This design was run with a modified .lib file in place of the original IHP SG13G2 PDK's. Gate delays, capacitances and power were changed (see the excerpt below), so these are not the results of the original IHP SG13G2. The PDK's .lef, .gds and wire RC files are unchanged.

<file path="src/rtl/hs4_rx_fifo.sv">
// hs4_rx_fifo: receive stage for a 4-phase bundled-data handshake.
// The request is synchronised into the clk domain. A two-state FSM captures
// one token per handshake into a small first-word-fall-through FIFO, and the
// buffered tokens are offered to clocked logic over a valid/ready interface.

module hs4_rx_fifo #(
    parameter int DW          = 8,
    parameter int DEPTH       = 4,
    parameter int SYNC_STAGES = 2
) (
    input  logic                         clk,
    input  logic                         rst_n,
    input  logic                         req_in,
    input  logic [DW-1:0]                data_in,
    output logic                         ack_out,
    output logic [DW-1:0]                dout,
    output logic                         dout_valid,
    input  logic                         dout_ready,
    output logic [$clog2(DEPTH+1)-1:0]   count,
    output logic                         full
);

    localparam int AW = $clog2(DEPTH);
    localparam int CW = $clog2(DEPTH+1);

    typedef enum logic {
        IDLE  = 1'b0,
        ACKED = 1'b1
    } state_t;

    state_t                 state;
    logic [SYNC_STAGES-1:0] sync_q;
    logic                   req_s;
    logic [DW-1:0]          mem [DEPTH];
    logic [AW-1:0]          wr_ptr;
    logic [AW-1:0]          rd_ptr;
    logic                   push;
    logic                   pop;
    logic [CW-1:0]          count_next;

    assign req_s      = sync_q[SYNC_STAGES-1];
    assign dout_valid = (count != '0);
    assign dout       = mem[rd_ptr];
    assign pop        = dout_valid & dout_ready;
    // The registered full flag gates the write, so a pop on a stalled cycle
    // only frees the slot for the following edge.
    assign push       = (state == IDLE) & req_s & ~full;

    // Occupancy moves only when exactly one of push/pop happens
    always_comb begin
        count_next = count;
        unique case ({push, pop})
            2'b10:   count_next = count + CW'(1);
            2'b01:   count_next = count - CW'(1);
            default: count_next = count;
        endcase
    end

    // Multi-flop synchroniser for the asynchronous request
    always_ff @(posedge clk or negedge rst_n) begin
        if (!rst_n) begin
            sync_q <= '0;
        end else begin
            sync_q <= {sync_q[SYNC_STAGES-2:0], req_in};
        end
    end

    // Handshake FSM; ack_out is registered and tracks the ACKED state
    always_ff @(posedge clk or negedge rst_n) begin
        if (!rst_n) begin
            state   <= IDLE;
            ack_out <= 1'b0;
        end else begin
            unique case (state)
                IDLE: begin
                    if (push) begin
                        state   <= ACKED;
                        ack_out <= 1'b1;
                    end
                end
                ACKED: begin
                    if (!req_s) begin
                        state   <= IDLE;
                        ack_out <= 1'b0;
                    end
                end
                default: begin
                    state   <= IDLE;
                    ack_out <= 1'b0;
                end
            endcase
        end
    end

    // Token storage; contents are don't-care until written, so no reset
    always_ff @(posedge clk) begin
        if (push) begin
            mem[wr_ptr] <= data_in;
        end
    end

    // Pointers wrap naturally because DEPTH is a power of two
    always_ff @(posedge clk or negedge rst_n) begin
        if (!rst_n) begin
            wr_ptr <= '0;
            rd_ptr <= '0;
        end else begin
            if (push) begin
                wr_ptr <= wr_ptr + AW'(1);
            end
            if (pop) begin
                rd_ptr <= rd_ptr + AW'(1);
            end
        end
    end

    // Occupancy counter with a registered full flag
    always_ff @(posedge clk or negedge rst_n) begin
        if (!rst_n) begin
            count <= '0;
            full  <= 1'b0;
        end else begin
            count <= count_next;
            full  <= (count_next == CW'(DEPTH));
        end
    end

endmodule

</file>
<file path="config.mk">
export PLATFORM = ihp-sg13g2
export DESIGN_NAME = hs4_rx_fifo
export DESIGN_NICKNAME = d
export VERILOG_FILES = /design/src/rtl/hs4_rx_fifo.sv
export SDC_FILE = /design/constraint.sdc
export NUM_CORES = 1
export LEC_CHECK = 0
export ABC_AREA = 1
export BUFFER_PORTS_ARGS = -buffer_cell sg13g2_buf_2
export CORE_MARGIN = 24
export CORE_UTILIZATION = 51
export CTS_BUF_LIST = sg13g2_buf_4 sg13g2_buf_8
export CTS_CLUSTER_DIAMETER = 200
export CTS_CLUSTER_SIZE = 8
export DETAILED_ROUTE_END_ITERATION = 16
export LIB_FILES = /design/modified/sg13g2_stdcell_typ_1p20V_25C.lib
export PLACE_DENSITY_LB_ADDON = 0.3
export SLEW_MARGIN = 20
export SYNTH_ARGS = -nofsm -noshare
export SYNTH_HDL_FRONTEND = slang
export SYNTH_SLANG_ARGS = --single-unit
</file>
<file path="constraint.sdc">
create_clock -name clk -period 1.7 [get_ports clk]
set_clock_uncertainty 0.05 [all_clocks]
set_input_delay 0.085 -clock clk [delete_from_list [all_inputs] [get_ports clk]]
set_output_delay 0.085 -clock clk [all_outputs]
set_load 0.02 [all_outputs]
</file>
<file path="ihp-sg13g2_excerpts/config.mk">
# Some lines of ihp-sg13g2/config.mk
# A value set with ?= is a default, which the design's own settings replace.
export DONT_USE_CELLS += \
sg13g2_lgcp_1 \
sg13g2_sighold \
sg13g2_slgcp_1 \
sg13g2_dfrbp_2
export IO_PLACER_V ?= Metal2
export IO_PLACER_H ?= Metal3
export CORE_MARGIN ?= 17.5
export PLACE_DENSITY ?= 0.65
export MIN_ROUTING_LAYER    ?= Metal2
export MAX_ROUTING_LAYER    ?= Metal5
</file>
<file path="ihp-sg13g2_excerpts/tech.lef">
# Some lines of ihp-sg13g2/lef/sg13g2_tech.lef
LAYER Metal1
  TYPE ROUTING ;
  DIRECTION HORIZONTAL ;
  PITCH 0.42 ;
  WIDTH 0.16 ;
END Metal1
LAYER Metal2
  TYPE ROUTING ;
  DIRECTION VERTICAL ;
  PITCH 0.48 ;
  WIDTH 0.20 ;
END Metal2
LAYER Metal3
  TYPE ROUTING ;
  DIRECTION HORIZONTAL ;
  PITCH 0.42 ;
  WIDTH 0.20 ;
END Metal3
LAYER Metal4
  TYPE ROUTING ;
  DIRECTION VERTICAL ;
  PITCH 0.48 ;
  WIDTH 0.20 ;
END Metal4
LAYER Metal5
  TYPE ROUTING ;
  DIRECTION HORIZONTAL ;
  PITCH 0.42 ;
  WIDTH 0.20 ;
END Metal5
# Some lines of ihp-sg13g2/lef/sg13g2_stdcell.lef
SITE CoreSite
  CLASS CORE ;
  SIZE 0.48 BY 3.78 ;
END CoreSite
</file>
<file path="ihp-sg13g2_excerpts/setRC.tcl">
# Some lines of ihp-sg13g2/setRC.tcl
# kohm/um and pF/um, for estimates until the routed wires are extracted.
set_layer_rc -layer Metal2 -resistance 2.53519E-03 -capacitance 1.69121E-04
set_layer_rc -layer Metal3 -resistance 1.54329E-03 -capacitance 1.82832E-04
set_layer_rc -layer Metal4 -resistance 6.31424E-04 -capacitance 1.66454E-04
set_layer_rc -layer Metal5 -resistance 6.84051E-04 -capacitance 8.57431E-05
set_wire_rc -signal -resistance 2.07259E-03 -capacitance 1.73072E-04
set_wire_rc -clock -resistance 2.48603E-03 -capacitance 1.44812E-04
</file>
<file path="ihp-sg13g2_excerpts/modified/cells.lib">
/* modified .lib (not the original values) */
/* An excerpt, not the whole library; the values are the modified ones that the flow read. Cells:
   for some kinds of gate, the type with the most total area after synthesis (run 1). It also covers
   part of the worst setup path after layout (run 1). Some of that path's arcs have their delay
   table, with only the index points near the path's slews and loads. Of an arc's conditions, only
   those that set its delay on the path are kept. Further tables are examples, with their first few
   index points only. Everything else is left out. */
/* /design/modified/sg13g2_stdcell_typ_1p20V_25C.lib (modified) */
library (sg13g2_stdcell_typ_1p20V_25C) {
  delay_model : table_lookup;
  capacitive_load_unit (1,pf);
  leakage_power_unit : "1pW";
  time_unit : "1ns";
  voltage_unit : "1V";
  nom_voltage : 1.2;
  power_lut_template (POWER_7x7ds1) {
    variable_1 : input_transition_time;
    variable_2 : total_output_net_capacitance;
  }
  lu_table_template (TIMING_DELAY_7x7ds1) {
    variable_1 : input_net_transition;
    variable_2 : total_output_net_capacitance;
  }
  power_lut_template (passive_POWER_7x1ds1) {
    variable_1 : input_transition_time;
  }
  cell (sg13g2_a21oi_1) {
    area : 9.072;
    cell_leakage_power : 73.2653;
    pin (Y) {
      direction : "output";
      function : "!((A1*A2)+B1)";
      timing () {
        related_pin : "A1";
        timing_sense : negative_unate;
        timing_type : combinational;
        cell_rise (TIMING_DELAY_7x7ds1) {
          index_1 ("0.0186, 0.0966");
          index_2 ("0.001, 0.0234, 0.039");
          values ( \
            "0.0637979, 0.243036, 0.365481", \
            "0.098801, 0.28718, 0.410202" \
          );
        }
      }
    }
    pin (A1) {
      direction : "input";
      capacitance : 0.00367698;
    }
    pin (A2) {
      direction : "input";
      capacitance : 0.00372038;
    }
    pin (B1) {
      direction : "input";
      capacitance : 0.00351151;
    }
  }
  cell (sg13g2_and2_1) {
    area : 9.072;
    cell_leakage_power : 79.8138;
    pin (X) {
      direction : "output";
      function : "(A*B)";
      timing () {
        related_pin : "A";
        timing_sense : positive_unate;
        timing_type : combinational;
        cell_rise (TIMING_DELAY_7x7ds1) {
          index_1 ("0.0186, 0.0966, 0.174");
          index_2 ("0.001, 0.0234, 0.039");
          values ( \
            "0.0689494, 0.140485, 0.185936", \
            "0.102427, 0.174975, 0.220347", \
            "0.124395, 0.197803, 0.24341" \
          );
        }
      }
    }
    pin (A) {
      direction : "input";
      capacitance : 0.0033816;
    }
    pin (B) {
      direction : "input";
      capacitance : 0.00337304;
    }
  }
  cell (sg13g2_buf_1) {
    area : 7.2576;
    cell_leakage_power : 92.6663;
    pin (X) {
      direction : "output";
      function : "A";
      timing () {
        related_pin : "A";
        timing_sense : positive_unate;
        timing_type : combinational;
        cell_rise (TIMING_DELAY_7x7ds1) {
          index_1 ("0.0186, 0.0966, 0.174");
          index_2 ("0.001, 0.0234, 0.039");
          values ( \
            "0.0397607, 0.092252, 0.127113", \
            "0.0663794, 0.119382, 0.1543", \
            "0.0830304, 0.136623, 0.171474" \
          );
        }
      }
    }
    pin (A) {
      direction : "input";
      capacitance : 0.00210495;
    }
  }
  cell (sg13g2_dfrbpq_1) {
    area : 48.9888;
    cell_leakage_power : 403.308;
    pin (Q) {
      direction : "output";
      function : "IQ";
      timing () {
        related_pin : "CLK";
        timing_sense : non_unate;
        timing_type : rising_edge;
        cell_fall (TIMING_DELAY_7x7ds1) {
          index_1 ("0.0186, 0.0966, 0.174");
          index_2 ("0.001, 0.0234, 0.039");
          values ( \
            "0.138857, 0.188206, 0.219358", \
            "0.172705, 0.222168, 0.253443", \
            "0.195459, 0.244896, 0.276137" \
          );
        }
      }
    }
    pin (CLK) {
      direction : "input";
      capacitance : 0.00326822;
      internal_power () {
        rise_power (passive_POWER_7x1ds1) {
          index_1 ("0.0186, 0.0966");
          values ( \
            "0.00640714, 0.00618309" \
          );
        }
      }
    }
    pin (D) {
      direction : "input";
      capacitance : 0.00167515;
    }
    pin (RESET_B) {
      direction : "input";
      capacitance : 0.00600226;
    }
    ff (IQ,IQN) {
      clear : "RESET_B'";
      clocked_on : "CLK";
      next_state : "D";
    }
  }
  cell (sg13g2_inv_1) {
    area : 5.4432;
    cell_leakage_power : 26.4613;
    pin (Y) {
      direction : "output";
      function : "!(A)";
      timing () {
        related_pin : "A";
        timing_sense : negative_unate;
        timing_type : combinational;
        cell_rise (TIMING_DELAY_7x7ds1) {
          index_1 ("0.0186, 0.0966");
          index_2 ("0.001, 0.0234");
          values ( \
            "0.0215929, 0.0891417", \
            "0.0418251, 0.133748" \
          );
        }
      }
    }
    pin (A) {
      direction : "input";
      capacitance : 0.00295347;
    }
  }
  cell (sg13g2_mux2_1) {
    area : 18.144;
    cell_leakage_power : 162.584;
    pin (X) {
      direction : "output";
      function : "(!S*A0)+(S*A1)";
      timing () {
        related_pin : "A0";
        timing_sense : positive_unate;
        timing_type : combinational;
        cell_rise (TIMING_DELAY_7x7ds1) {
          index_1 ("0.0186, 0.0966, 0.174");
          index_2 ("0.001, 0.0234, 0.039");
          values ( \
            "0.0777625, 0.147273, 0.190965", \
            "0.112718, 0.182556, 0.226343", \
            "0.136505, 0.207222, 0.25115" \
          );
        }
      }
      internal_power () {
        related_pin : "S";
        rise_power (POWER_7x7ds1) {
          index_1 ("0.0186, 0.0966, 0.174");
          index_2 ("0.001, 0.0234");
          values ( \
            "0.00880447, 0.00917365", \
            "0.00871587, 0.00906633", \
            "0.0086856, 0.00896739" \
          );
        }
      }
    }
    pin (A0) {
      direction : "input";
      capacitance : 0.00347569;
    }
    pin (A1) {
      direction : "input";
      capacitance : 0.00360576;
    }
    pin (S) {
      direction : "input";
      capacitance : 0.00631289;
    }
  }
  cell (sg13g2_nand2_1) {
    area : 7.2576;
    cell_leakage_power : 34.9356;
    pin (Y) {
      direction : "output";
      function : "!(A*B)";
    }
    pin (A) {
      direction : "input";
      capacitance : 0.00369399;
    }
    pin (B) {
      direction : "input";
      capacitance : 0.00381199;
    }
  }
  cell (sg13g2_nand3_1) {
    area : 9.072;
    pin (Y) {
      direction : "output";
      function : "!(A*B*C)";
      timing () {
        related_pin : "B";
        timing_sense : negative_unate;
        timing_type : combinational;
        cell_fall (TIMING_DELAY_7x7ds1) {
          index_1 ("0.0186, 0.0966, 0.174");
          index_2 ("0.001, 0.0234");
          values ( \
            "0.0645109, 0.228258", \
            "0.0959541, 0.269909", \
            "0.116689, 0.308079" \
          );
        }
      }
    }
    pin (A) {
      direction : "input";
      capacitance : 0.00368611;
    }
    pin (B) {
      direction : "input";
      capacitance : 0.00385215;
    }
    pin (C) {
      direction : "input";
      capacitance : 0.00381334;
    }
  }
  cell (sg13g2_nor2_1) {
    area : 7.2576;
    pin (Y) {
      direction : "output";
      function : "!(A+B)";
      timing () {
        related_pin : "B";
        timing_sense : negative_unate;
        timing_type : combinational;
        cell_rise (TIMING_DELAY_7x7ds1) {
          index_1 ("0.0186, 0.0966");
          index_2 ("0.001, 0.0234");
          values ( \
            "0.0474946, 0.224965", \
            "0.0781465, 0.272272" \
          );
        }
      }
    }
    pin (A) {
      direction : "input";
      capacitance : 0.00383126;
    }
    pin (B) {
      direction : "input";
      capacitance : 0.00367802;
    }
  }
  cell (sg13g2_nor3_2) {
    area : 16.3296;
    cell_leakage_power : 103.998;
    pin (Y) {
      direction : "output";
      function : "!(A+B+C)";
    }
    pin (A) {
      direction : "input";
      capacitance : 0.00725721;
    }
    pin (B) {
      direction : "input";
      capacitance : 0.00724727;
    }
    pin (C) {
      direction : "input";
      capacitance : 0.00702053;
    }
  }
  cell (sg13g2_o21ai_1) {
    area : 9.072;
    cell_leakage_power : 56.988;
    pin (Y) {
      direction : "output";
      function : "!((A1+A2)*B1)";
      timing () {
        related_pin : "A2";
        timing_sense : negative_unate;
        timing_type : combinational;
        cell_rise (TIMING_DELAY_7x7ds1) {
          index_1 ("0.0186, 0.0966, 0.174");
          index_2 ("0.001, 0.0234, 0.039");
          values ( \
            "0.0596535, 0.220691, 0.330211", \
            "0.0896553, 0.257032, 0.36691", \
            "0.110713, 0.292531, 0.402856" \
          );
        }
      }
      internal_power () {
        related_pin : "B1";
        rise_power (POWER_7x7ds1) {
          index_1 ("0.0186, 0.0966");
          index_2 ("0.001, 0.0234");
          values ( \
            "0.0014327, 0.00186716", \
            "0.00130295, 0.00166749" \
          );
        }
      }
    }
    pin (A1) {
      direction : "input";
      capacitance : 0.00343898;
    }
    pin (A2) {
      direction : "input";
      capacitance : 0.00340741;
    }
    pin (B1) {
      direction : "input";
      capacitance : 0.00327382;
    }
  }
  cell (sg13g2_or2_1) {
    area : 9.072;
    cell_leakage_power : 70.0859;
    pin (X) {
      direction : "output";
      function : "(A+B)";
      timing () {
        related_pin : "B";
        timing_sense : positive_unate;
        timing_type : combinational;
        cell_fall (TIMING_DELAY_7x7ds1) {
          index_1 ("0.0186, 0.0966");
          index_2 ("0.001, 0.0234, 0.039");
          values ( \
            "0.0756943, 0.1327, 0.164253", \
            "0.10382, 0.161586, 0.193426" \
          );
        }
      }
    }
    pin (A) {
      direction : "input";
      capacitance : 0.00278969;
    }
    pin (B) {
      direction : "input";
      capacitance : 0.00259575;
    }
  }
  cell (sg13g2_tiehi) {
    area : 7.2576;
    cell_leakage_power : 29.6137;
    pin (L_HI) {
      direction : "output";
      function : "1";
    }
  }
  cell (sg13g2_xnor2_1) {
    area : 14.5152;
    cell_leakage_power : 83.7498;
    pin (Y) {
      direction : "output";
      function : "!(A^B)";
      timing () {
        related_pin : "B";
        timing_sense : positive_unate;
        timing_type : combinational;
        when : "A";
        cell_rise (TIMING_DELAY_7x7ds1) {
          index_1 ("0.0966, 0.174, 0.3294, 0.6408");
          index_2 ("0.001, 0.0234");
          values ( \
            "0.0782582, 0.131556", \
            "0.0949096, 0.148905", \
            "0.11843, 0.174373", \
            "0.151185, 0.212354" \
          );
        }
      }
      timing () {
        related_pin : "B";
        timing_sense : non_unate;
        timing_type : combinational;
        cell_rise (TIMING_DELAY_7x7ds1) {
          index_1 ("0.0966, 0.174, 0.3294, 0.6408, 1.263");
          index_2 ("0.001, 0.0234");
          values ( \
            "0.0588425, 0.168654", \
            "0.0726859, 0.195388", \
            "0.0914222, 0.242188", \
            "0.11687, 0.313924", \
            "0.149243, 0.412222" \
          );
        }
      }
    }
    pin (A) {
      direction : "input";
      capacitance : 0.00590288;
    }
    pin (B) {
      direction : "input";
      capacitance : 0.00534273;
    }
  }
}
</file>
Results with the modified .lib:
* The excerpt's cells in the synthesized netlist (run 1)
** Cells by type
- dfrbpq_1 :: count 44, area 2155.5 um^2
- o21ai_1 :: count 36, area 326.6 um^2
- mux2_1 :: count 16, area 290.3 um^2
- nand2_1 :: count 23, area 166.9 um^2
- a21oi_1 :: count 17, area 154.2 um^2
- inv_1 :: count 28, area 152.4 um^2
- or2_1 :: count 10, area 90.7 um^2
- xnor2_1 :: count 6, area 87.1 um^2
- nor3_2 :: count 5, area 81.6 um^2
- buf_1 :: count 6, area 43.5 um^2
- nand3_1 :: count 3, area 27.2 um^2
- nor2_1 :: count 2, area 14.5 um^2
- and2_1 :: count 1, area 9.1 um^2
- tiehi :: count 1, area 7.3 um^2
- types not in the excerpt (2) :: count 4, area 39.9 um^2
- total :: count 202, area 3646.9 um^2

* Cell delays on the worst setup path of the routed design (run 1)
Loads are pin plus wire capacitance. Wire resistance can move a delay away from a plain table lookup.
** Launch
- Path type :: register to register
- Clock arrival at the launching flip-flop :: 0.1736 ns
** Arc by arc
- dfrbpq_1 :: arc CLK to Q, edge in and out rise to fall, input wire delay 0.0000 ns, input transition 0.0367 ns, fanout 4, load 0.0229 pF, arc delay 0.1947 ns, output arrival 0.3682 ns
- or2_1 :: arc B to X, edge in and out fall to fall, input wire delay 0.0004 ns, input transition 0.0693 ns, fanout 2, load 0.0074 pF, arc delay 0.1105 ns, output arrival 0.4792 ns
- o21ai_1 :: arc A2 to Y, edge in and out fall to rise, input wire delay 0.0000 ns, input transition 0.0353 ns, fanout 6, load 0.0324 pF, arc delay 0.2914 ns, output arrival 0.7706 ns
- xnor2_1 :: arc B to Y, edge in and out rise to rise, input wire delay 0.0001 ns, input transition 0.3477 ns, fanout 2, load 0.0097 pF, arc delay 0.1525 ns, output arrival 0.9233 ns
- xnor2_1 :: arc B to Y, edge in and out rise to rise, input wire delay 0.0001 ns, input transition 0.1206 ns, fanout 2, load 0.0080 pF, arc delay 0.1001 ns, output arrival 1.0235 ns
- nand3_1 :: arc B to Y, edge in and out rise to fall, input wire delay 0.0000 ns, input transition 0.0823 ns, fanout 1, load 0.0052 pF, arc delay 0.1228 ns, output arrival 1.1463 ns
- nor2_1 :: arc B to Y, edge in and out fall to rise, input wire delay 0.0000 ns, input transition 0.0915 ns, fanout 1, load 0.0025 pF, arc delay 0.0888 ns, output arrival 1.2351 ns
** End of the path
- Arrival time :: 1.2352 ns
- Data required time :: 1.7087 ns
- Path slack :: 0.4736 ns

Results with the modified .lib:
==> impl_results.md, run 1 <==
* Outcome: completed
* Main combinational cell family by area after synthesis: compound AO/OA/AOI/OAI gates
* Xor/xnor cell area share of the yosys netlist at about 2.4%
* Number of cells in the design after placement at 267
* CP Data Required Time at 1.71 ns
* Max-cap violations at 0
* Final instance area at 4370 um2
* Initial core utilization at 54.4%
* Fraction of layout instances using a drive strength above 1 at around 16%
* Final non-filler cell total at ~280
* Fraction of the yosys area taken by sequential cells at 59.1%
* Kind of start point of the critical path: flip-flop
* Wire length of the first global-routing pass at between 9000 and 10000 um
* Number of cell instances on the worst register-to-register path at 6
* Master of the slowest instance on the critical path: sg13g2_o21ai_1
* Antenna viol nets, final at 0
* Die H at 133 um
* Highest attainable clock frequency at 815 MHz
* Post-route setup slack at roughly 0.47 ns
* Detail-routed net length per standard cell at approximately 21 um
* Length of routed Metal4 wiring at 52 um
* Number of buffers added by the clock tree synthesis step at 9
* Maximum ir drop on the vdd rail at 6110 uV
* Slew margin rel. at 86.1%
* Number of hold-repair buffers added at the cts stage at 1
* Violation count after the first detailed-route iteration at 83
* H-tree level count at 3
* Number of global-route vias before repair at 1593
* Skew-Pair Late Insertion Delay at 0.17 ns
* Hold path cells at 3
* Fraction of synthesized area in multiplexers at 7.96%
* Die Outline Area at 17600 um2
* Worst min path class: in -> reg
* Antenna violations before repair at 0
* Number of fillers in the final layout at 355
* Pre-CTS setup slack at 0.476 ns
* Via count at 1445
* Max-fanout violation count at 0
* Die outline width at 133 um
* Register-to-register setup slack at 0.47 ns
* Crit path max fanout at 6
* End of the worst hold path: mem[3][7]
* TritonCTS clock tree: built
* Shortest clock period the worst path allows after layout at between 1 and 1.5 ns
* End of the worst register-to-register path: full
* Cell area reported after detailed placement at 4160 um2
* Critical setup path kind: reg -> reg
* Cell repeated most along the worst path: sg13g2_xnor2_1
* Combined global-route utilization of all metal layers at 5.03%
* Antenna Diode Count at 0
* Yosys cell types at 16
* Reg2Reg Launch Point: count[0]
* Maximum buffer depth of the clock tree at 2
* Post-synthesis cell area at 3650 um2
* CP endpoint kind: flip-flop
* Post-cts sizing count at 0
* Top-level port count at 26
* Max-slew violation count at 0
* Final period util at 72.1%
* DR vias/cell at 5.14
* I/O Buffers at 25
* Post-Syn Area per Cell at roughly 18 um2
* Well tap count at 0
* Number of search-and-repair iterations in the first detailed-routing pass at 4
* Synthesized instance count at 202
* Slew at the pin closest to its max-slew limit at 0.348 ns
* Register bit count reported by yosys at 44
* Post-CTS repair timing setup buffer count at 0
* Post-synthesis simple-gate area fraction at 11.2%
* Setup-failing EPs final at 0
* Most common cell after layout, fill and taps aside: sg13g2_dfrbpq_1
* Final total power at 2930 uW
* Routed Metal2 length at 3310 um
* Leakage power summed over all cells at 0.0942 uW
* Clock slew at the register clock pins of the worst setup and hold paths at 0.04 ns
* Layout net count at roughly 290
* Total grt overflow at 0
* Synthesis-to-layout area growth at 19.8%
* Top library cells by usage in the layout, fill and taps aside: sg13g2_dfrbpq_1 (44), sg13g2_o21ai_1 (36), sg13g2_tiehi (32)
* # rows at 21
* Unrepaired setup endpoints after global routing: false
* Largest net degree at the start of global routing at 9
* Synth warn at 1
* GPL Wtd Cong at 0.487
* Cells along the critical path: or2_1 -> o21ai_1 -> xnor2_1 -> xnor2_1 -> nand3_1 -> nor2_1
* Total negative slack at 0 ns
* Signal arrival time at the worst endpoint at 1.24 ns
* Slowest cell delay on critical path at 0.29 ns
* Final hold viol count at 0
* Placeable core region at between 6000 and 7000 um2
* Power density of the placed cells at approximately 670 nW/um2
* Total Routed Length at between 5000 and 6000 um
* Detailed Place HPWL at 4490 um
* Compound-Gate Fraction of Synth Area at 13.2%
* Total Metal3 wirelength after detailed routing at 2490 um
* Remaining DRCs at 0
* # clock sinks at 44
* Launch point of the worst hold path: data_in[7]
* Root Buffer: sg13g2_buf_4
## Yosys cell counts
library cell | instances | area share, %
sg13g2_buf_1 | 6 | 1.2
sg13g2_mux2_1 | 16 | 8.0
sg13g2_a21oi_1 | 17 | 4.2
sg13g2_or2_1 | 10 | 2.5
sg13g2_o21ai_1 | 36 | 9.0
sg13g2_nor3_2 | 5 | 2.2
sg13g2_tiehi | 1 | 0.20
sg13g2_dfrbpq_1 | 44 | 59
sg13g2_xnor2_1 | 6 | 2.4
sg13g2_and2_1 | 1 | 0.25
sg13g2_nand3_1 | 3 | 0.75
sg13g2_nor2_1 | 2 | 0.40
sg13g2_nand2b_1 | 2 | 0.50
sg13g2_inv_4 | 2 | 0.60
sg13g2_inv_1 | 28 | 4.2
sg13g2_nand2_1 | 23 | 4.6
## logic make-up (layout without fill, tap and decap cells)
family	Yosys count	in the layout
other	1	32
DFF	44	44
muxes	16	16
xor gates and xnor gates	6	6
AOI/OAI and AO/OA	53	53
and+or+nand+nor	46	46
buffers and inverters	36	84
## how the worst max path moves through the flow
stage | start | to | slack [ns]
2_1_floorplan | full | mem[1][0] | 0.22
6_report | count[0] | full | 0.47
4_1_cts | count[0] | full | 0.46
3_3_place_gp | count[0] | full | 0.51
3_5_place_dp | count[0] | full | 0.48
5_1_grt | count[0] | full | 0.31
## worst max-delay path, delay by kind of cell (launching register included)
| kind | cells | cell delay, ns |
|---|---|---|
| AND/OR/NAND/NOR | 3 | 0.32 |
| AO/OA/AOI/OAI | 1 | 0.29 |
| XOR/XNOR | 2 | 0.25 |
| flip-flops | 1 | 0.19 |
## per-layer routing
layer	part of all wire, %	GRT usage, %	vias to the layer above
Metal4	0.89	0	0
Metal3	43	7.53	7
Metal5	0	0	-
Metal1	-	-	818
Metal2	57	13.2	620
## final cells by class
| class | instances | area (um2) | area share (%) |
|---|---|---|---|
| Multi-Input combinational cell | 121 | 1270 | 29.0 |
| Clock buffer | 13 | 189 | 4.32 |
| Sequential cell | 44 | 2160 | 49.3 |
| Inverter | 30 | 174 | 3.99 |
| Timing Repair Buffer | 41 | 352 | 8.06 |
| Tie cell | 32 | 232 | 5.32 |
## registers in the layout (all words and copies together) (netlist names)
register and count:
ack_out 1, count 3, full 1, mem 32, rd_ptr 2, state 1
sync_q 2, wr_ptr 2
## metrics by stage
step,utilization (%),hold slack [ns]
after CTS,65.2,0.0370
after global routing,65.2,0.0373
after global placement,62.1,0.111
final,65.2,0.0460
after floorplan,-,0.0640
after detailed placement,62.1,0.112
## power by group
part | switching, uW | internal [uW]
registers | 164 | 1190
clock network | 254 | 204
logic | 705 | 414
(Power assumes the default switching activity.)
==> run 2: changes to the inputs <==
- clock period: 1.7 -> 1.2 ns (I/O delays scaled with it)
Results with the modified .lib:
==> impl_results.md, run 2 (synthesis gave the netlist of run 1 again) <==
* Number of buffers added by the clock tree synthesis step at 9
* Kind of start point of the critical path: flip-flop
* Violation count after the first detailed-route iteration at between 80 and 90
* Maximum ir drop on the vdd rail at 8600 uV
* CP Data Required Time at 1.19 ns
* Layout net count at 292
* Top library cells by usage in the layout, fill and taps aside: sg13g2_dfrbpq_1 (41), sg13g2_o21ai_1 (36), sg13g2_tiehi (32)
* Unrepaired setup endpoints after global routing: true
* Antenna violations before repair at 0
* Combined global-route utilization of all metal layers at 4.88%
* Clock slew at the register clock pins of the worst setup and hold paths at 0.04 ns
* Antenna Diode Count at 0
* Antenna viol nets, final at 0
* Die Outline Area at 17600 um2
* Detailed Place HPWL at 4440 um
* Fraction of layout instances using a drive strength above 1 at between 10% and 20%
* Number of global-route vias before repair at 1522
* I/O Buffers at 25
* Final total power at 4170 uW
* Worst min path class: in -> async
* GPL Wtd Cong at 0.479
* Via count at 1469
* Die outline width at 133 um
* Total negative slack at 0 ns
* Post-route setup slack at 0.0218 ns
* DR vias/cell at 5.15
* Number of search-and-repair iterations in the first detailed-routing pass at 4
* Top-level port count at 26
* # rows at 21
* Routed Metal2 length at 3270 um
* Highest attainable clock frequency at about 850 MHz
* Final Hold Slack at around 0.016 ns
* Crit path max fanout at 8
* Well tap count at 0
* Maximum buffer depth of the clock tree at 2
* Length of routed Metal4 wiring at around 94 um
* Leakage power summed over all cells at 0.0951 uW
* Final hold viol count at 0
* Slew at the pin closest to its max-slew limit at 0.194 ns
* Critical setup path kind: reg -> reg
* Die H at 133 um
* Total Metal3 wirelength after detailed routing at ~2500 um
* Wire length of the first global-routing pass at roughly 9400 um
* Total grt overflow at 0
* TritonCTS clock tree: built
* Detail-routed net length per standard cell at 20.7 um
* Pre-CTS setup slack at 0.0858 ns
* Signal arrival time at the worst endpoint at approximately 1.2 ns
* Remaining DRCs at 0
* Registers with the most flip-flops: mem x32, count x3
* Total Routed Length at 5910 um
* Post-CTS repair timing setup buffer count at 0
* # clock sinks at 44
* Most common cell after layout, fill and taps aside: sg13g2_dfrbpq_1
* Outcome: completed
* Initial core utilization at between 50% and 60%
* Skew-Pair Late Insertion Delay at 0.18 ns
* Shortest clock period the worst path allows after layout at roughly 1.2 ns
* Flip-flop count of the largest register, all copies and words added at 32
* Synthesis-to-layout area growth at 21.0%
* Max-fanout violation count at 0
* Power density of the placed cells at 945 nW/um2
* Setup-failing EPs final at 0
* Max-slew violation count at 0
* Final period util at 98.2%
* Slew margin rel. at 92.3%
* Max-cap violations at 0
* H-tree level count at 3
* Register with the most flip-flops: mem
* Largest net degree at the start of global routing at 9
* Placeable core region at 6710 um2
* Root Buffer: sg13g2_buf_4
* CP endpoint kind: flip-flop
run 2: cell count changes in the layout (fill, tap and decap cells not counted):
cell	delta
sg13g2_dfrbpq_1	-3
sg13g2_nand2_2	+2
sg13g2_dfrbpq_2	+3
sg13g2_nand2_1	-2
sg13g2_buf_1	-4
sg13g2_inv_1	+3
sg13g2_buf_2	+5
run 2: final timing paths:
check                                 from   endpoint  slack [ns]  cells past startpoint
worst max-delay path             sync_q[1]  mem[0][0]        0.02                      7
worst min-delay path                 rst_n  sync_q[0]        0.02                      1
worst max register to register   sync_q[1]  mem[0][0]        0.02                      7
worst min register to register   sync_q[0]  sync_q[1]        0.13                      0
max in group asynchronous            rst_n  sync_q[1]        0.85                      2
min in group clk                data_in[7]  mem[3][7]        0.02                      3
run 2: final cells by class:
cell class / instances / area [um2]
fill: 335 / 2290
sequential: 44 / 2160
multi-input combinational: 121 / 1270
timing repair buffer: 42 / 368
tie: 32 / 232
clock buffer: 13 / 189
inverter: 30 / 174
clock inverter: 3 / 16.3
run 2: power by group:
group | internal, uW | switching [uW]
Sequential | 1680 | 240
Combinational | 594 | 993
Clock | 295 | 365
run 2: timing repair:
action	in CTS	in global routing
endpoints found under the hold margin	1	0
resized for setup	0	4
hold buffers	1	0
endpoints found under the setup margin	0	9
run 2: layer usage:
metal / vias up / track usage (%) / share of wire (%)
Metal5: - / 0 / 0.085
Metal4: 2 / 0.131 / 1.6
Metal3: 22 / 7.69 / 43
Metal2: 622 / 12.2 / 55
Metal1: 823 / - / -
run 2: worst max-delay path, cell delays in order, from the launching register on:
cell             delay (ns)
sg13g2_dfrbpq_2        0.17
sg13g2_inv_4           0.03
sg13g2_nor3_2          0.19
sg13g2_inv_4           0.09
sg13g2_nor3_2          0.12
sg13g2_buf_1           0.17
sg13g2_nand2_1         0.13
sg13g2_o21ai_1         0.09
run 2: stage by stage:
step,util (%),cells,instance area (um2)
CTS,65.7,285,4410
detailed placement,62.4,268,4190
global route,65.8,285,4410
global placement,62.4,268,4190
finish,65.8,285,4410
floorplan,-,233,3890
==> run 3: changes to the inputs <==
- PLACE_DENSITY: default -> 0.85
- PLACE_DENSITY_LB_ADDON: 0.3 -> default
Results with the modified .lib:
==> impl_results.md, run 3 (synthesis gave the netlist of run 1 again) <==
* Violation count after the first detailed-route iteration at ~130
* Final hold viol count at 0
* CP endpoint kind: flip-flop
* Die outline width at approximately 130 um
* GR Util Metal3 at 7.19%
* Crit path max fanout at 6
* Final non-filler cell total at 288
* Shortest clock period the worst path allows after layout at 1.11 ns
* Detail-routed net length per standard cell at 21.7 um
* GPL Wtd Cong at 0.472
* Synthesis-to-layout area growth at 21.8%
* Layout net count at 295
* Well tap count at 0
* Final Hold Slack at 0.00928 ns
* Remaining DRCs at 0
* GRT Metal4 Usage at 0.0262%
* Total grt overflow at 0
* Initial core utilization at 54.4%
* Setup-failing EPs final at 0
* Die H at 133 um
* Combined global-route utilization of all metal layers at 5.23%
* Clock slew at the register clock pins of the worst setup and hold paths at 0.04 ns
* Post-route setup slack at about 0.086 ns
* Wire length of the first global-routing pass at around 10000 um
* TritonCTS clock tree: built
* Critical setup path kind: reg -> reg
* Registers with the most flip-flops: mem x32, count x3
* Register with the most flip-flops: mem
* Global routing's busiest layer: Metal2
* Max-slew violation count at 0
* Skew-Pair Late Insertion Delay at ~0.18 ns
* Maximum ir drop on the vdd rail at 6860 uV
* Slew margin rel. at 91.5%
* Slew at the pin closest to its max-slew limit at about 0.21 ns
* Most common cell after layout, fill and taps aside: sg13g2_dfrbpq_1
* Number of global-route vias before repair at between 1500 and 2000
* Signal arrival time at the worst endpoint at 1.12 ns
* I/O Buffers at 25
* Flip-flop count of the largest register, all copies and words added at 32
* Fraction of layout instances using a drive strength above 1 at 20.1%
* Placeable core region at between 6000 and 7000 um2
* Leakage power summed over all cells at 0.0924 uW
* Top library cells by usage in the layout, fill and taps aside: sg13g2_dfrbpq_1 (41), sg13g2_o21ai_1 (36), sg13g2_buf_2 (32), sg13g2_tiehi (32), sg13g2_inv_1 (30)
* # rows at 21
* Root Buffer: sg13g2_buf_4
* Final period util at 92.9%
* # clock sinks at 44
* Utilization after layout at 66.2%
* Top-level port count at 26
* Largest net degree at the start of global routing at 9
* Kind of start point of the critical path: flip-flop
* Number of buffers added by the clock tree synthesis step at 9
* Max-cap violations at 0
* Number of cells in the design after placement at 269
* H-tree level count at 3
* Detailed Place HPWL at around 4900 um
* Via count at between 1500 and 2000
* Metal2 demand-to-capacity share in global routing at 14.6%
* Max-fanout violation count at 0
* Antenna viol nets, final at 0
* Antenna Diode Count at 0
* Power density of the placed cells at between 900 and 1000 nW/um2
* Total Routed Length at 6260 um
* Die Outline Area at 17600 um2
* DR vias/cell at 5.30
* Highest attainable clock frequency at 897 MHz
* Worst min path class: in -> reg
* Antenna violations before repair at 0
* Maximum buffer depth of the clock tree at 2
* Pre-CTS setup slack at -0.0171 ns
* Unrepaired setup endpoints after global routing: false
* CP Data Required Time at 1.21 ns
* Outcome: completed
* Number of search-and-repair iterations in the first detailed-routing pass at 4
-- run 3: changes by cell type in the layout (fill, tap and decap cells not counted), sizes merged --
cell,before,now
buf,54,57
-- run 3: power breakdown --
group | total (uW) | internal (uW) | switching, uW
clock network | 661 | 295 | 366
registers | 1940 | 1680 | 252
logic | 1620 | 600 | 1020
-- run 3: path summary, 6_finish.rpt --
path / startpoint / to / slack [ns] / depth (start not counted)
max: state / mem[3][2] / 0.09 / 8
min: data_in[6] / mem[0][6] / 0.009 / 3
max reg2reg: state / mem[3][2] / 0.09 / 8
min reg2reg: sync_q[0] / sync_q[1] / 0.14 / 0
max in group asynchronous: rst_n / sync_q[1] / 0.85 / 2
min in group asynchronous: rst_n / count[2] / 0.02 / 1
-- run 3: final cells by class --
type	instances	area, um2
timing repair buffer	45	394
inverter	30	176
fill	351	2260
sequential	44	2160
clock inverter	3	16.3
multi-input combinational	121	1270
tie	32	232
clock buffer	13	189
-- run 3: stage by stage --
stage	cell area (um2)	total power [uW]	TNS, ns
floorplan	3890	3010	-4.74
global placement	4190	3490	0
detailed placement	4190	3580	-0.0171
CTS	4430	4260	0
global route	4440	4560	0
finish	4440	4220	0
-- run 3: worst max-delay path: stages (launching register included) --
cell and delay (ns):
sg13g2_dfrbpq_1 0.18, sg13g2_nor3_2 0.13, sg13g2_buf_2 0.09, sg13g2_inv_4 0.05
sg13g2_nor3_2 0.11, sg13g2_buf_2 0.10, sg13g2_buf_1 0.12, sg13g2_nand2_1 0.10
sg13g2_o21ai_1 0.06
-- run 3: per-layer routing --
layer   wire length [um]  vias up
Metal1                 -      830
Metal2              3710      663
Metal3              2360       34
Metal4               188        0
Metal5                 0        -
-- run 3: repair_timing --
item | in CTS | in global routing
resized for setup | 1 | 3
setup endpoints to repair | 10 | 19
setup buffers | 1 | 1
endpoints found under the hold margin | 1 | 0
pin swaps | 1 | 1
hold buffers | 1 | 0
